[src/rtl/lcd_nibble_rx_if.sv]
// Bundle of the HD44780-style 4-bit write bus and the receiver's byte/status outputs.
// master = transmitter/observer side, slave = lcd_nibble_rx.
interface lcd_nibble_rx_if;
    logic       lcd_e;
    logic [7:0] lcd_db;
    logic [7:0] data;
    logic       valid;
    logic       err;
    logic [1:0] err_code;
    logic       busy;

    modport master (
        output lcd_e, lcd_db,
        input  data, valid, err, err_code, busy
    );

    modport slave (
        input  lcd_e, lcd_db,
        output data, valid, err, err_code, busy
    );
endinterface

[src/rtl/lcd_nibble_rx.sv]
// Receives a byte as two nibbles on lcd_db[7:4], strobed by lcd_e, and checks setup,
// pulse width, inter-nibble gap and timeout. Emits {MSN, LSN} with a valid pulse or an err pulse.
module lcd_nibble_rx #(
    parameter int unsigned SETUP_MIN = 2,
    parameter int unsigned PULSE_MIN = 12,
    parameter int unsigned GAP_MIN   = 50,
    parameter int unsigned TIMEOUT   = 4095
) (
    input logic           clk,
    input logic           reset,
    lcd_nibble_rx_if.slave bus
);

    typedef enum logic [2:0] {
        IDLE     = 3'd0,
        MSN_HIGH = 3'd1,
        WAIT_LSN = 3'd2,
        LSN_HIGH = 3'd3,
        DONE     = 3'd4,
        RECOVER  = 3'd5
    } state_t;

    state_t      state_q, state_d;
    logic        e_q;
    logic [3:0]  nib_prev_q;
    logic [3:0]  stable_q, stable_d;
    logic [3:0]  nib_lat_q, nib_lat_d;
    logic [3:0]  msn_q, msn_d;
    logic [15:0] high_q, high_d;
    logic [15:0] gap_q, gap_d;
    logic [7:0]  data_q, data_d;
    logic        valid_q, valid_d;
    logic        err_q, err_d;
    logic [1:0]  code_q, code_d;

    logic [3:0]  nib;
    logic        rise;
    logic        fall;
    logic [15:0] high_inc;
    logic [15:0] gap_inc;
    logic        setup_ok;
    logic        unused_low;

    assign nib        = bus.lcd_db[7:4];
    assign unused_low = ^bus.lcd_db[3:0];
    assign rise       = bus.lcd_e & ~e_q;
    assign fall       = ~bus.lcd_e & e_q;
    assign high_inc   = (high_q == 16'hFFFF) ? high_q : high_q + 16'd1;
    assign gap_inc    = (gap_q == 16'hFFFF) ? gap_q : gap_q + 16'd1;
    assign setup_ok   = 32'(stable_q) >= SETUP_MIN;

    // Counts how long the nibble has been held with lcd_e low; any strobe or change restarts at 1.
    always_comb begin
        stable_d = stable_q;
        if (bus.lcd_e || (nib != nib_prev_q)) begin
            stable_d = 4'd1;
        end else if (stable_q != 4'hF) begin
            stable_d = stable_q + 4'd1;
        end
    end

    always_comb begin
        state_d   = state_q;
        nib_lat_d = nib_lat_q;
        msn_d     = msn_q;
        high_d    = high_q;
        gap_d     = gap_q;
        data_d    = data_q;
        valid_d   = 1'b0;
        err_d     = 1'b0;
        code_d    = code_q;

        case (state_q)
            IDLE: begin
                if (rise) begin
                    if (setup_ok) begin
                        state_d   = MSN_HIGH;
                        nib_lat_d = nib;
                        high_d    = 16'd1;
                    end else begin
                        state_d = RECOVER;
                        err_d   = 1'b1;
                        code_d  = 2'd1;
                    end
                end
            end

            MSN_HIGH, LSN_HIGH: begin
                if (bus.lcd_e) begin
                    if (nib != nib_lat_q) begin
                        state_d = RECOVER;
                        err_d   = 1'b1;
                        code_d  = 2'd2;
                    end else begin
                        high_d = high_inc;
                    end
                end else if (fall) begin
                    if (32'(high_q) >= PULSE_MIN) begin
                        if (state_q == MSN_HIGH) begin
                            msn_d   = nib_lat_q;
                            gap_d   = 16'd1;
                            state_d = WAIT_LSN;
                        end else begin
                            state_d = DONE;
                        end
                    end else begin
                        state_d = IDLE;
                        err_d   = 1'b1;
                        code_d  = 2'd2;
                    end
                end
            end

            WAIT_LSN: begin
                // Expiry wins over a simultaneous rise, which is then ignored.
                if (32'(gap_q) + 32'd1 >= TIMEOUT) begin
                    state_d = IDLE;
                    err_d   = 1'b1;
                    code_d  = 2'd3;
                end else if (rise) begin
                    if (32'(gap_q) < GAP_MIN) begin
                        state_d = RECOVER;
                        err_d   = 1'b1;
                        code_d  = 2'd3;
                    end else if (!setup_ok) begin
                        state_d = RECOVER;
                        err_d   = 1'b1;
                        code_d  = 2'd1;
                    end else begin
                        state_d   = LSN_HIGH;
                        nib_lat_d = nib;
                        high_d    = 16'd1;
                    end
                end else begin
                    gap_d = gap_inc;
                end
            end

            DONE: begin
                data_d  = {msn_q, nib_lat_q};
                valid_d = 1'b1;
                state_d = IDLE;
            end

            RECOVER: begin
                if (!bus.lcd_e) begin
                    state_d = IDLE;
                end
            end

            default: begin
                state_d = IDLE;
            end
        endcase
    end

    always_ff @(posedge clk or negedge reset) begin
        if (!reset) begin
            state_q    <= IDLE;
            e_q        <= 1'b0;
            nib_prev_q <= 4'd0;
            stable_q   <= 4'd0;
            nib_lat_q  <= 4'd0;
            msn_q      <= 4'd0;
            high_q     <= 16'd0;
            gap_q      <= 16'd0;
            data_q     <= 8'h00;
            valid_q    <= 1'b0;
            err_q      <= 1'b0;
            code_q     <= 2'd0;
        end else begin
            state_q    <= state_d;
            e_q        <= bus.lcd_e;
            nib_prev_q <= nib;
            stable_q   <= stable_d;
            nib_lat_q  <= nib_lat_d;
            msn_q      <= msn_d;
            high_q     <= high_d;
            gap_q      <= gap_d;
            data_q     <= data_d;
            valid_q    <= valid_d;
            err_q      <= err_d;
            code_q     <= code_d;
        end
    end

    assign bus.data     = data_q;
    assign bus.valid    = valid_q;
    assign bus.err      = err_q;
    assign bus.err_code = code_q;
    assign bus.busy     = (state_q != IDLE);

endmodule
[src/flat_wrapper.sv]
// flat-port wrapper written by rule: the top's interface ports become plain ports
module lcd_nibble_rx_flat 
#(
    parameter int unsigned SETUP_MIN = 2,
    parameter int unsigned PULSE_MIN = 12,
    parameter int unsigned GAP_MIN   = 50,
    parameter int unsigned TIMEOUT   = 4095
)
  (clk, reset, bus_lcd_e, bus_lcd_db, bus_data, bus_valid, bus_err, bus_err_code, bus_busy);
  lcd_nibble_rx_if bus_i ();
  input logic clk;
  input logic reset;
  input wire logic [$bits(bus_i.lcd_e)-1:0] bus_lcd_e;
  input wire logic [$bits(bus_i.lcd_db)-1:0] bus_lcd_db;
  output wire logic [$bits(bus_i.data)-1:0] bus_data;
  output wire logic [$bits(bus_i.valid)-1:0] bus_valid;
  output wire logic [$bits(bus_i.err)-1:0] bus_err;
  output wire logic [$bits(bus_i.err_code)-1:0] bus_err_code;
  output wire logic [$bits(bus_i.busy)-1:0] bus_busy;
  assign bus_i.lcd_e = bus_lcd_e;
  assign bus_i.lcd_db = bus_lcd_db;
  assign bus_data = bus_i.data;
  assign bus_valid = bus_i.valid;
  assign bus_err = bus_i.err;
  assign bus_err_code = bus_i.err_code;
  assign bus_busy = bus_i.busy;
  lcd_nibble_rx #(.SETUP_MIN(SETUP_MIN), .PULSE_MIN(PULSE_MIN), .GAP_MIN(GAP_MIN), .TIMEOUT(TIMEOUT)) u_core (.clk(clk), .reset(reset), .bus(bus_i));
endmodule
[config.mk]
export PLATFORM = ihp-sg13g2
export DESIGN_NAME = lcd_nibble_rx_flat
export DESIGN_NICKNAME = d
export VERILOG_FILES = /design/src/rtl/lcd_nibble_rx_if.sv /design/src/rtl/lcd_nibble_rx.sv /design/src/flat_wrapper.sv
export SDC_FILE = /design/constraint.sdc
export NUM_CORES = 1
export LEC_CHECK = 0
export ABC_AREA = 1
export BUFFER_PORTS_ARGS = -buffer_cell sg13g2_buf_2
export CAP_MARGIN = 30
export CORE_MARGIN = 20
export CORE_UTILIZATION = 50
export CTS_BUF_LIST = sg13g2_buf_16
export CTS_CLUSTER_DIAMETER = 150
export DETAILED_ROUTE_END_ITERATION = 6
export PLACE_DENSITY = 0.78
export SYNTH_ARGS = -nofsm -noshare
export SYNTH_HDL_FRONTEND = slang
export SYNTH_SLANG_ARGS = --single-unit
[constraint.sdc]
create_clock -name clk -period 1.9 [get_ports clk]
set_input_delay 0.285 -clock clk [delete_from_list [all_inputs] [get_ports clk]]
set_output_delay 0.285 -clock clk [all_outputs]
set_load 0.02 [all_outputs]
[ihp-sg13g2_excerpts/config.mk]
# Excerpt of ihp-sg13g2/config.mk
# A value set with ?= is a default, which the design's own settings replace.
export DONT_USE_CELLS += \
sg13g2_lgcp_1 \
sg13g2_sighold \
sg13g2_slgcp_1 \
sg13g2_dfrbp_2
export MIN_ROUTING_LAYER    ?= Metal2
export MAX_ROUTING_LAYER    ?= Metal5
[ihp-sg13g2_excerpts/tech.lef]
# Excerpt of ihp-sg13g2/lef/sg13g2_tech.lef
LAYER Metal2
  TYPE ROUTING ;
  DIRECTION VERTICAL ;
  PITCH 0.48 ;
  WIDTH 0.20 ;
END Metal2
LAYER Metal3
  TYPE ROUTING ;
  DIRECTION HORIZONTAL ;
  PITCH 0.42 ;
  WIDTH 0.20 ;
END Metal3
LAYER Metal4
  TYPE ROUTING ;
  DIRECTION VERTICAL ;
  PITCH 0.48 ;
  WIDTH 0.20 ;
END Metal4
LAYER Metal5
  TYPE ROUTING ;
  DIRECTION HORIZONTAL ;
  PITCH 0.42 ;
  WIDTH 0.20 ;
END Metal5
# Excerpt of ihp-sg13g2/lef/sg13g2_stdcell.lef
SITE CoreSite
  CLASS CORE ;
  SIZE 0.48 BY 3.78 ;
END CoreSite
[ihp-sg13g2_excerpts/setRC.tcl]
# Excerpt of ihp-sg13g2/setRC.tcl
# kohm/um and pF/um, for estimates until the routed wires are extracted.
set_layer_rc -layer Metal2 -resistance 2.53519E-03 -capacitance 1.69121E-04
set_layer_rc -layer Metal3 -resistance 1.54329E-03 -capacitance 1.82832E-04
set_layer_rc -layer Metal4 -resistance 6.31424E-04 -capacitance 1.66454E-04
set_layer_rc -layer Metal5 -resistance 6.84051E-04 -capacitance 8.57431E-05
set_wire_rc -signal -resistance 2.07259E-03 -capacitance 1.73072E-04
set_wire_rc -clock -resistance 2.48603E-03 -capacitance 1.44812E-04
[ihp-sg13g2_excerpts/cells.lib]
/* Parts of the Liberty data used for synthesis and timing (excerpt, values as in the source). It
   holds, for a selection of cell families, the type with the most instances after synthesis of the
   first run. It also covers part of the worst setup path after synthesis of the first run. Some of
   that path's arcs have their delay table, with only the index points near the path's slews and
   loads. The other tables are samples, cut to their first index points. Other cells, attributes and
   tables are omitted. */
/* ihp-sg13g2/lib/sg13g2_stdcell_typ_1p20V_25C.lib */
library (sg13g2_stdcell_typ_1p20V_25C) {
  delay_model : table_lookup;
  capacitive_load_unit (1,pf);
  leakage_power_unit : "1pW";
  time_unit : "1ns";
  voltage_unit : "1V";
  nom_temperature : 25;
  nom_voltage : 1.2;
  operating_conditions (sg13g2_stdcell_typ_1p20V_25C) {
    process : 1;
    temperature : 25;
    voltage : 1.2;
  }
  lu_table_template (TIMING_DELAY_7x7ds1) {
    variable_1 : input_net_transition;
    variable_2 : total_output_net_capacitance;
  }
  power_lut_template (passive_POWER_7x1ds1) {
    variable_1 : input_transition_time;
  }
  cell (sg13g2_buf_4) {
    area : 14.5152;
    pin (X) {
      direction : "output";
      function : "A";
      timing () {
        related_pin : "A";
        timing_sense : positive_unate;
        timing_type : combinational;
        cell_rise (TIMING_DELAY_7x7ds1) {
          index_1 ("0.0186, 0.0966");
          index_2 ("0.001, 0.0936");
          values ( \
            "0.0708627, 0.146472", \
            "0.112562, 0.189354" \
          );
        }
      }
    }
    pin (A) {
      direction : "input";
      capacitance : 0.00370215;
    }
  }
  cell (sg13g2_dfrbpq_1) {
    area : 48.9888;
    cell_leakage_power : 510.516;
    pin (Q) {
      direction : "output";
      function : "IQ";
      timing () {
        related_pin : "CLK";
        timing_sense : non_unate;
        timing_type : rising_edge;
        cell_rise (TIMING_DELAY_7x7ds1) {
          index_1 ("0.0186, 0.0966");
          index_2 ("0.001, 0.0234");
          values ( \
            "0.156312, 0.221556", \
            "0.193883, 0.259702" \
          );
        }
      }
    }
    pin (CLK) {
      direction : "input";
      capacitance : 0.00276968;
      internal_power () {
        rise_power (passive_POWER_7x1ds1) {
          index_1 ("0.0186, 0.0966");
          values ( \
            "0.0110468, 0.0106605" \
          );
        }
      }
    }
    pin (D) {
      direction : "input";
      capacitance : 0.00141962;
    }
    pin (RESET_B) {
      direction : "input";
      capacitance : 0.00508666;
    }
    ff (IQ,IQN) {
      clear : "RESET_B'";
      clocked_on : "CLK";
      next_state : "D";
    }
  }
  cell (sg13g2_inv_1) {
    area : 5.4432;
    cell_leakage_power : 63.0032;
    pin (Y) {
      direction : "output";
      function : "!(A)";
    }
    pin (A) {
      direction : "input";
      capacitance : 0.00286745;
    }
  }
  cell (sg13g2_nand2_1) {
    area : 7.2576;
    cell_leakage_power : 81.2456;
    pin (Y) {
      direction : "output";
      function : "!(A*B)";
    }
    pin (A) {
      direction : "input";
      capacitance : 0.00288593;
    }
    pin (B) {
      direction : "input";
      capacitance : 0.00297812;
    }
  }
  cell (sg13g2_nand2_2) {
    area : 10.8864;
    pin (Y) {
      direction : "output";
      function : "!(A*B)";
      timing () {
        related_pin : "B";
        timing_sense : negative_unate;
        timing_type : combinational;
        cell_rise (TIMING_DELAY_7x7ds1) {
          index_1 ("0.0186, 0.0966, 0.174");
          index_2 ("0.001, 0.0468, 0.078");
          values ( \
            "0.0246127, 0.0903247, 0.133784", \
            "0.0487727, 0.133504, 0.17829", \
            "0.0611994, 0.168046, 0.21761" \
          );
        }
        cell_fall (TIMING_DELAY_7x7ds1) {
          index_1 ("0.0186, 0.0966");
          index_2 ("0.001, 0.0468, 0.078");
          values ( \
            "0.0335398, 0.133185, 0.199677", \
            "0.0573555, 0.170153, 0.237361" \
          );
        }
      }
    }
    pin (A) {
      direction : "input";
      capacitance : 0.00559162;
    }
    pin (B) {
      direction : "input";
      capacitance : 0.00571313;
    }
  }
  cell (sg13g2_nand3_1) {
    area : 9.072;
    pin (Y) {
      direction : "output";
      function : "!(A*B*C)";
      timing () {
        related_pin : "A";
        timing_sense : negative_unate;
        timing_type : combinational;
        cell_fall (TIMING_DELAY_7x7ds1) {
          index_1 ("0.0186, 0.0966");
          index_2 ("0.001, 0.0234");
          values ( \
            "0.0439296, 0.180243", \
            "0.0694206, 0.217081" \
          );
        }
      }
      timing () {
        related_pin : "B";
        timing_sense : negative_unate;
        timing_type : combinational;
        cell_rise (TIMING_DELAY_7x7ds1) {
          index_1 ("0.0186, 0.0966");
          index_2 ("0.001, 0.0234");
          values ( \
            "0.0295372, 0.0930953", \
            "0.057047, 0.136423" \
          );
        }
      }
    }
    pin (A) {
      direction : "input";
      capacitance : 0.00287977;
    }
    pin (B) {
      direction : "input";
      capacitance : 0.00300949;
    }
    pin (C) {
      direction : "input";
      capacitance : 0.00297917;
    }
  }
  cell (sg13g2_nor2_2) {
    area : 10.8864;
    pin (Y) {
      direction : "output";
      function : "!(A+B)";
      timing () {
        related_pin : "B";
        timing_sense : negative_unate;
        timing_type : combinational;
        cell_rise (TIMING_DELAY_7x7ds1) {
          index_1 ("0.0186, 0.0966, 0.174");
          index_2 ("0.001, 0.0234");
          values ( \
            "0.0310609, 0.0993172", \
            "0.0515849, 0.133242", \
            "0.062146, 0.161613" \
          );
        }
      }
    }
    pin (A) {
      direction : "input";
      capacitance : 0.00580332;
    }
    pin (B) {
      direction : "input";
      capacitance : 0.00560432;
    }
  }
}
The excerpt's cells in the synthesized netlist of the first run
{"lib_cell": "nand2_1", "count": 119, "area_um2": 863.7}
{"lib_cell": "dfrbpq_1", "count": 64, "area_um2": 3135.3}
{"lib_cell": "inv_1", "count": 47, "area_um2": 255.8}
{"lib_cell": "nand3_1", "count": 42, "area_um2": 381.0}
{"lib_cell": "nand2_2", "count": 29, "area_um2": 315.7}
{"lib_cell": "nor2_2", "count": 5, "area_um2": 54.4}
{"lib_cell": "buf_4", "count": 1, "area_um2": 14.5}
{"lib_cell": "other types (21)", "count": 151, "area_um2": 1491.4}
{"lib_cell": "total", "count": 458, "area_um2": 6511.9}

Slew, load and delay along the worst setup path after synthesis of the first run
OpenSTA, ideal clock, no wires.
{"block": "synth_launch", "path_type": "reg-to-reg", "launch_clock_arrival_ns": 0.0000}
{"lib_cell": "dfrbpq_1", "pins": "CLK -> Q", "edges": "rise -> rise", "input_transition_ns": 0.0000, "fanout": 4, "output_load_pF": 0.0151, "arc_delay_ns": 0.1884}
{"lib_cell": "nand2_2", "pins": "B -> Y", "edges": "rise -> fall", "input_transition_ns": 0.0714, "fanout": 4, "output_load_pF": 0.0143, "arc_delay_ns": 0.0811}
{"lib_cell": "nor2_2", "pins": "B -> Y", "edges": "fall -> rise", "input_transition_ns": 0.0602, "fanout": 3, "output_load_pF": 0.0088, "arc_delay_ns": 0.0684}
{"lib_cell": "nand3_1", "pins": "A -> Y", "edges": "rise -> fall", "input_transition_ns": 0.0610, "fanout": 3, "output_load_pF": 0.0115, "arc_delay_ns": 0.1243}
{"lib_cell": "nor2_2", "pins": "B -> Y", "edges": "fall -> rise", "input_transition_ns": 0.1214, "fanout": 3, "output_load_pF": 0.0117, "arc_delay_ns": 0.0969}
{"lib_cell": "nand2_2", "pins": "A -> Y", "edges": "rise -> fall", "input_transition_ns": 0.0821, "fanout": 3, "output_load_pF": 0.0115, "arc_delay_ns": 0.0716}
{"lib_cell": "nor2_2", "pins": "B -> Y", "edges": "fall -> rise", "input_transition_ns": 0.0564, "fanout": 3, "output_load_pF": 0.0115, "arc_delay_ns": 0.0762}
{"lib_cell": "nand2_2", "pins": "A -> Y", "edges": "rise -> fall", "input_transition_ns": 0.0707, "fanout": 3, "output_load_pF": 0.0115, "arc_delay_ns": 0.0678}
{"lib_cell": "nor2_2", "pins": "B -> Y", "edges": "fall -> rise", "input_transition_ns": 0.0545, "fanout": 3, "output_load_pF": 0.0115, "arc_delay_ns": 0.0755}
{"lib_cell": "nand2_2", "pins": "A -> Y", "edges": "rise -> fall", "input_transition_ns": 0.0704, "fanout": 3, "output_load_pF": 0.0115, "arc_delay_ns": 0.0678}
{"lib_cell": "nor2_2", "pins": "B -> Y", "edges": "fall -> rise", "input_transition_ns": 0.0545, "fanout": 4, "output_load_pF": 0.0117, "arc_delay_ns": 0.0760}
{"lib_cell": "nand3_1", "pins": "A -> Y", "edges": "rise -> fall", "input_transition_ns": 0.0710, "fanout": 2, "output_load_pF": 0.0055, "arc_delay_ns": 0.0902}
{"lib_cell": "nand3_1", "pins": "B -> Y", "edges": "fall -> rise", "input_transition_ns": 0.0779, "fanout": 1, "output_load_pF": 0.0039, "arc_delay_ns": 0.0601}
{"lib_cell": "buf_4", "pins": "A -> X", "edges": "rise -> rise", "input_transition_ns": 0.0568, "fanout": 6, "output_load_pF": 0.0320, "arc_delay_ns": 0.1167}
{"lib_cell": "buf_16", "pins": "A -> X", "edges": "rise -> rise", "input_transition_ns": 0.0498, "fanout": 10, "output_load_pF": 0.0568, "arc_delay_ns": 0.0821}
{"lib_cell": "nand2_2", "pins": "A -> Y", "edges": "rise -> fall", "input_transition_ns": 0.0294, "fanout": 1, "output_load_pF": 0.0055, "arc_delay_ns": 0.0408}
{"lib_cell": "nand2_2", "pins": "B -> Y", "edges": "fall -> rise", "input_transition_ns": 0.0379, "fanout": 1, "output_load_pF": 0.0014, "arc_delay_ns": 0.0312}
{"block": "synth_path_end", "arrival_time_ns": 1.4151, "required_time_ns": 1.7843, "path_slack_ns": 0.3692}

==> metrics.md, run 1 <==
| Metric | Value |
|---|---|
| Status | complete, but fails checks |
| Failing checks | fanout limit |
| Largest net degree at the start of global routing | 17 |
| Final slew viol count | 0 |
| Total gr overflow | 0 |
| Clock latency on the worst-skew pair | 220 ps |
| Clock Sinks | 64 |
| Syn Nets | about 470 |
| GPL Wtd Cong | ~0.46 |
| Antenna-violating nets left | 0 |
| Routed len/inst | 20.3 um |
| Synth top area share | 0.481 |
| R2r startpoint | u_core.high_q[0] |
| Diode count | 0 |
| Length of routed wiring on Metal2 | 5.69 mm |
| Metal3 GRT Util | 0.0922 |
| Peak supply drop | 6.88 mV |
| Netlist cell types | 28 |
| Placement row count | 29 |
| Initial antenna violation count | 0 |
| Ys Warns | 1 |
| DPL Wire Length | ~7.8 mm |
| Reg2reg path depth | 15 |
| Hold Fails Final Rpt | 0 |
| Clock slew at reported path FFs | 20 ps |
| Post-layout util | 0.609 |
| Worst Hold Class | in -> reg |
| H-tree depth | 4 |
| Netlist area before placement | 6510 sq um |
| Worst path arrival time | 1880 ps |
| Initial Util | 0.522 |
| Power per Cell Area | 643 nW/um^2 |
| Core area | about 12,000 sq um |
| RR Endpoint | u_core.high_q[12] |
| DR WL Metal3 | 4.34 mm |
| Top cell types by occurrence after synthesis | 119 x nand2_1, 64 x dfrbpq_1, 47 x inv_1 |
| Vias per cell | 6.01 |
| Crit path capture | u_core.high_q[12] |
| Port Buf Inserts | 19 |
| DIE WIDTH | 154 um |
| CTS tree | done |
| Final TNS setup | 0 ps |
| N_taps | 0 |
| First drt pass iteration count | 4 |
| Die area | between 20,000 and 25,000 sq um |
| Leakage dissipation | between 300 and 400 nW |
| # fillers | 654 |
| Max Clk Rate | 0.558 GHz |
| RSZ-0062 raised after global routing | yes |
| Final Non-Filler Cells | 519 |
| Die H | 154 um |
| Layout Skew | between 15 and 20 ps |
| Total CTS buffers | 17 |
| Most common cell in the netlist | nand2_1 |
| Setup Crit Path Kind | reg -> reg |
| WL final | 10.5 mm |
| Worst-margin pin slew | 345 ps |
| Fin nets | 532 |
| Max-fanout violation count | 1 |
| Syn-to-layout area delta | 16.6% |
| Synth top area cells | dfrbpq_1 48%, nand2_1 13%, nand3_1 5.9%, nand2_2 4.8%, inv_1 3.9% |
| Synth Flop Type | dfrbpq_1 |
| Top Usage Layer GRT | Metal2 |
| Ratio of cells with drive above 1 in the final layout | 0.166 |
| FF-to-FF setup slack | around 110 ps |
| Multi-input gate area | 2970 sq um |
| Clock Path Buffers | 2 |
| Setup crit end kind | flip-flop |
| Sequential Area | approximately 3100 sq um |
| Inst Count DP | 498 |
| Dpl cell area | 6760 sq um |
| Min Clock Period, post-route | ~1800 ps |
| Iteration-0 DRC Markers | 168 |
| # setup viols final | 0 |
| Vias in the first global route | 3,006 |
| DRC viols | 0 |
| Crit path max fanout | 7 |
| Crit share post-route | 0.942 |
| Tot GR Track Use | 0.0628 |
| Maxcap violations | 0 |
| IO Pins | 24 |
| Area leader, netlist | dfrbpq_1 |
| Seq/Total Area, Yosys | 0.481 |
| First-pass GRT wire length | 17.4 mm |
| Metal2 Resource Use GR | 0.168 |
| Normalized max-slew margin | 0.862 |
| CP startpoint kind | flip-flop |
| Mapped Cells | between 400 and 500 |
| Metal4 Use GR | 0.000581 |
| Routed vias | 3,121 |
| Root Driver | buf_16 |
| Metal4 routed WL | about 490 um |
| Worst EP required | roughly 2000 ps |
| Register bit total from synthesis | 64 |
| Worst Setup SP | u_core.high_q[0] |
| Finished Cell Area | 7590 sq um |
| Syn avg cell area | 14.2 sq um |
-- state kept, by name (all words and copies together), names as in the netlist --
register / flops
u_core.stable_q: 4
u_core.gap_q: 16
u_core.bus.valid: 1
u_core.bus.data: 8
u_core.nib_lat_q: 4
u_core.high_q: 16
u_core.state_q: 3
u_core.nib_prev_q: 4
u_core.bus.err_code: 2
u_core.bus.err: 1
u_core.msn_q: 4
u_core.e_q: 1
-- worst min-delay path by stage --
stage                                start                   end  slack, ps  depth (start not counted)
after floorplan           u_core.gap_q[14]      u_core.gap_q[14]        260                          2
after global placement    u_core.gap_q[14]      u_core.gap_q[14]        270                          2
after detailed placement  u_core.gap_q[14]      u_core.gap_q[14]        280                          2
after CTS                    bus_lcd_db[7]  u_core.nib_prev_q[3]        170                          1
after global routing         bus_lcd_db[7]  u_core.nib_prev_q[3]        160                          1
final                        bus_lcd_db[7]  u_core.nib_prev_q[3]        190                          1
-- critical path, stage by stage (launching register included) --
cell      delay (ps)
dfrbpq_1         220
nand2_2          100
nor2_2            90
nand3_1          150
nor2_2           110
nand2_2           80
nor2_2            90
nand2_2           80
nor2_2            90
nand2_2           80
nor2_2           100
nand3_1          130
nand3_1          110
buf_4            160
nand2_2           60
nand2_2           40
-- routing by layer --
layer | vias up | share of wire
Metal5 | - | 0
Metal2 | 1358 | 0.54
Metal1 | 1660 | -
Metal3 | 103 | 0.41
Metal4 | 0 | 0.047
-- power breakdown --
part | internal [W] | switching (W)
Combinational | 0.000308 | 0.000521
Clock | 0.00129 | 0.000467
Sequential | 0.00218 | 0.000123
Total | 0.00377 | 0.00111
-- kinds of logic after synthesis --
| kind of cell | share of synthesized area |
|---|---|
| AOI/OAI and AO/OA | 0.0705 |
| xor gates and xnor gates | 0.0134 |
| buffers and inverters | 0.0627 |
| DFF | 0.481 |
| muxes | 0.0111 |
| and+or+nand+nor | 0.361 |
-- layout make-up --
cell class / instances / share of cell area
multi-input combinational: 337 / 0.392
clock buffer: 17 / 0.102
sequential: 64 / 0.413
timing repair buffer: 53 / 0.0588
inverter: 48 / 0.0347
-- cell usage in the layout, fill, tap and decap left out, drive strengths merged --
cell type	count
buf	70
o21ai	24
dfrbpq	64
nand3b	2
nand3	42
xor2	2
mux2	4
xnor2	4
nor2b	6
nand4	6
nor4	5
nor2	39
and2	5
a221oi	1
a21oi	25
nand2	148
nand2b	8
inv	48
nor3	16
-- timing repair --
action / in CTS / in global routing
setup buffers: 0 / 4
resized for setup: 0 / 10
endpoints found under the setup margin: 0 / 30
hold buffers: 0 / 0
-- per-stage QoR --
stage	total power (W)	setup WS, ps	hold WS, ps
5_1_grt	0.00507	-68.0	165
3_5_place_dp	0.00313	66.3	275
2_1_floorplan	0.00287	369	259
3_3_place_gp	0.00309	131	273
6_report	0.00488	109	189
4_1_cts	0.00490	45.1	169
No activity file was read; power rests on OpenSTA's default activity.
==> run 2: changes to the inputs <==
PLACE_DENSITY = 0.7   (was 0.78)
==> run 2 against run 1 <==
Against the previous run:
- the flow still finishes with violations (fanout limit)
- routed wire length grew 3.0%
- clock-buffer cell count is the same
- global-route usage grew 0.18 points
- final cell count grew 2.9%
- die area is the same
- critical path depth grew 1
- largest power group unchanged
==> metrics.md, run 2 (synthesized netlist as in run 1, its figures left out) <==
| Metric | Value |
|---|---|
| Status | complete, but fails checks |
| Failing checks | fanout limit |
| Iteration-0 DRC Markers | 169 (+0.60%) |
| Root Driver | buf_16 |
| Total CTS buffers | 17 (unchanged) |
| Port Buf Inserts | 19 (unchanged) |
| Power per Cell Area | 634 nW/um^2 (-1.4%) |
| Max-fanout violation count | 1 (unchanged) |
| Design Power | 0.00492 W (+0.88%) |
| Placement row count | 29 (unchanged) |
| Peak supply drop | 7.29 mV (+5.9%) |
| Final worst-path setup slack | 161 ps (+51.8 ps) |
| Commonest non-fill, non-tap cells in the layout | 118 x nand2_1, 59 x dfrbpq_1, 47 x inv_1, 42 x nand3_1, 41 x buf_1 |
| Fin nets | 547 (+2.8%) |
| Vias per cell | 5.93 (-1.4%) |
| Die H | 154 um (unchanged) |
| Clock latency on the worst-skew pair | 210 ps (about the same) |
| Leakage dissipation | 348 nW (-1.1%) |
| Setup crit end kind | flip-flop |
| Ratio of cells with drive above 1 in the final layout | 0.172 (+0.00658) |
| Core area | 12,500 sq um (unchanged) |
| Vias in the first global route | 3,055 (+1.6%) |
| First drt pass iteration count | 5 (+1) |
| Critical Path Max Stage Delay | 200 ps (-20 ps) |
| Diode count | 0 (unchanged) |
| Worst-margin pin slew | 348 ps (+2.80 ps) |
| Min Clock Period, post-route | 1740 ps (-51.8 ps) |
| # fillers | 630 (-3.7%) |
| Layout Skew | 6.05 ps (-10.9 ps) |
| Tot GR Track Use | 0.0646 (+0.00181) |
| First-pass GRT wire length | 18.0 mm (+3.2%) |
| DPL Wire Length | 7.79 mm (-0.13%) |
| CP Cell Sequence | nand2_2, nor2_2, nand3_1, nor2_2, nand2_2, nor2_2, nand2_2, nor2_2, nand2_2, nor2_2, buf_1, buf_1, nand3_1, a21oi_1, nand2_1, nand2_2 |
| Final Non-Filler Cells | 534 (+2.9%) |
| Most common cell after layout, fill and taps aside | nand2_1 |
| DRC viols | 0 (unchanged) |
| Largest net degree at the start of global routing | 17 (unchanged) |
| Worst EP required | 1990 ps (about the same) |
| GPL Wtd Cong | 0.462 (+0.65%) |
| # setup viols final | 0 (unchanged) |
| DR WL Metal3 | 4.66 mm (+7.3%) |
| Inst Count DP | 499 (+0.20%) |
| Initial antenna violation count | 0 (unchanged) |
| Antenna-violating nets left | 0 (unchanged) |
| IO Pins | 24 (unchanged) |
| Worst path arrival time | 1830 ps (-50 ps) |
| WL final | 10.8 mm (+3.0%) |
| Crit path max fanout | 4 (-3) |
| N_taps | 0 (unchanged) |
| Routed vias | 3,165 (+1.4%) |
| CP top delay family | simple AND/OR/NAND/NOR gates |
| Syn-to-layout area delta | 19.2% |
| Clock Sinks | 64 (unchanged) |
| Clock Path Buffers | 2 (unchanged) |
| Maxcap violations | 0 (unchanged) |
| CTS tree | done |
| Fin Hold WS | 193 ps (+3.52 ps) |
| Hold Fails Final Rpt | 0 (unchanged) |
| CTS Hold Bufs | 0 (unchanged) |
| Final slew viol count | 0 (unchanged) |
| Setup Crit Path Kind | reg -> reg |
| Post-layout util | 0.622 (+0.0138) |
| Worst Hold Class | in -> reg |
| Length of routed wiring on Metal2 | 5.79 mm (+1.8%) |
| Die area | 23,800 sq um (unchanged) |
| Worst path slowest cell | dfrbpq_1 |
| Total gr overflow | 0 (unchanged) |
| Normalized max-slew margin | 0.861 (-0.00112) |
| DIE WIDTH | 154 um (unchanged) |
| Initial Util | 0.522 (unchanged) |
| Max Clk Rate | 0.575 GHz (+3.0%) |
| CP startpoint kind | flip-flop |
| Routed len/inst | 20.3 um (+0.15%) |
| Metal4 routed WL | 393 um (-20%) |
| Crit share post-route | 0.915 (-0.0273) |
| Clock slew at reported path FFs | 20 ps (about the same) |
| Buf/Inv on CP | 2 (+1) |
| Max Used Layer | Metal4 |
| Place WS | 84.5 ps (+18.2 ps) |
| H-tree depth | 4 (unchanged) |
==> run 2: cell count changes in the layout (fill, tap and decap cells not counted) <==
cell      change
nand2_2       +1
buf_2         -3
nor2b_2       +1
nand2_1       -1
dfrbpq_2      +4
buf_4         -2
nor2b_1       -1
buf_1        +16
nor2_1        -1
dfrbpq_1      -4
buf_8         +4
nor2_2        +1
==> run 2: final cells by class <==
type | count | area (sq um) | share of cell area
repair buffers | 68 | 601 | 0.0774
multi-input cells | 337 | 2980 | 0.384
flip-flops and latches | 64 | 3140 | 0.405
clock buffers | 17 | 771 | 0.0993
inverters | 48 | 263 | 0.0339
==> run 2: worst reg2reg max path, stage delays in order, from the launching register on <==
cell      delay [ps]
dfrbpq_1         200
nand2_2           90
nor2_2            80
nand3_1          160
nor2_2           120
nand2_2           80
nor2_2            90
nand2_2           70
nor2_2           100
nand2_2           80
nor2_2            90
buf_1             90
buf_1             70
nand3_1           80
a21oi_1          110
nand2_1           80
nand2_2           30
==> run 2: what timing repair did <==
item	4_1_cts	5_1_grt
endpoints found under the setup margin	0	35
setup buffers	0	18
gates resized for setup	0	12
==> run 2: stage by stage <==
stage | cell area, sq um | setup TNS (ps)
finish | 7760 | 0
global route | 7760 | -522
CTS | 7590 | 0
detailed placement | 6810 | 0
global placement | 6810 | 0
floorplan | 6510 | 0
==> run 2: path summary, 6_finish.rpt <==
| kind | from | end | slack (ps) | cells past startpoint |
|---|---|---|---|---|
| worst min-delay path | bus_lcd_db[6] | u_core.nib_prev_q[2] | 190 | 1 |
| worst max-delay path | u_core.high_q[1] | u_core.high_q[14] | 160 | 16 |
| max in group asynchronous | reset | u_core.nib_prev_q[1] | 1070 | 3 |
| min in group asynchronous | reset | u_core.high_q[4] | 340 | 1 |
| worst min register to register | u_core.gap_q[14] | u_core.gap_q[14] | 290 | 2 |
| worst max register to register | u_core.high_q[1] | u_core.high_q[14] | 160 | 16 |
==> run 2: power breakdown <==
part           internal (W)  switching, W  total [W]
logic              0.000342      0.000517   0.000859
clock network       0.00129      0.000474    0.00176
registers           0.00218      0.000123    0.00230
total               0.00381       0.00111    0.00492
==> run 2: per-layer routing <==
metal | track usage | up-vias
Metal5 | 0 | -
Metal4 | 0 | 0
Metal3 | 0.0993 | 74
Metal2 | 0.167 | 1400
Metal1 | - | 1691
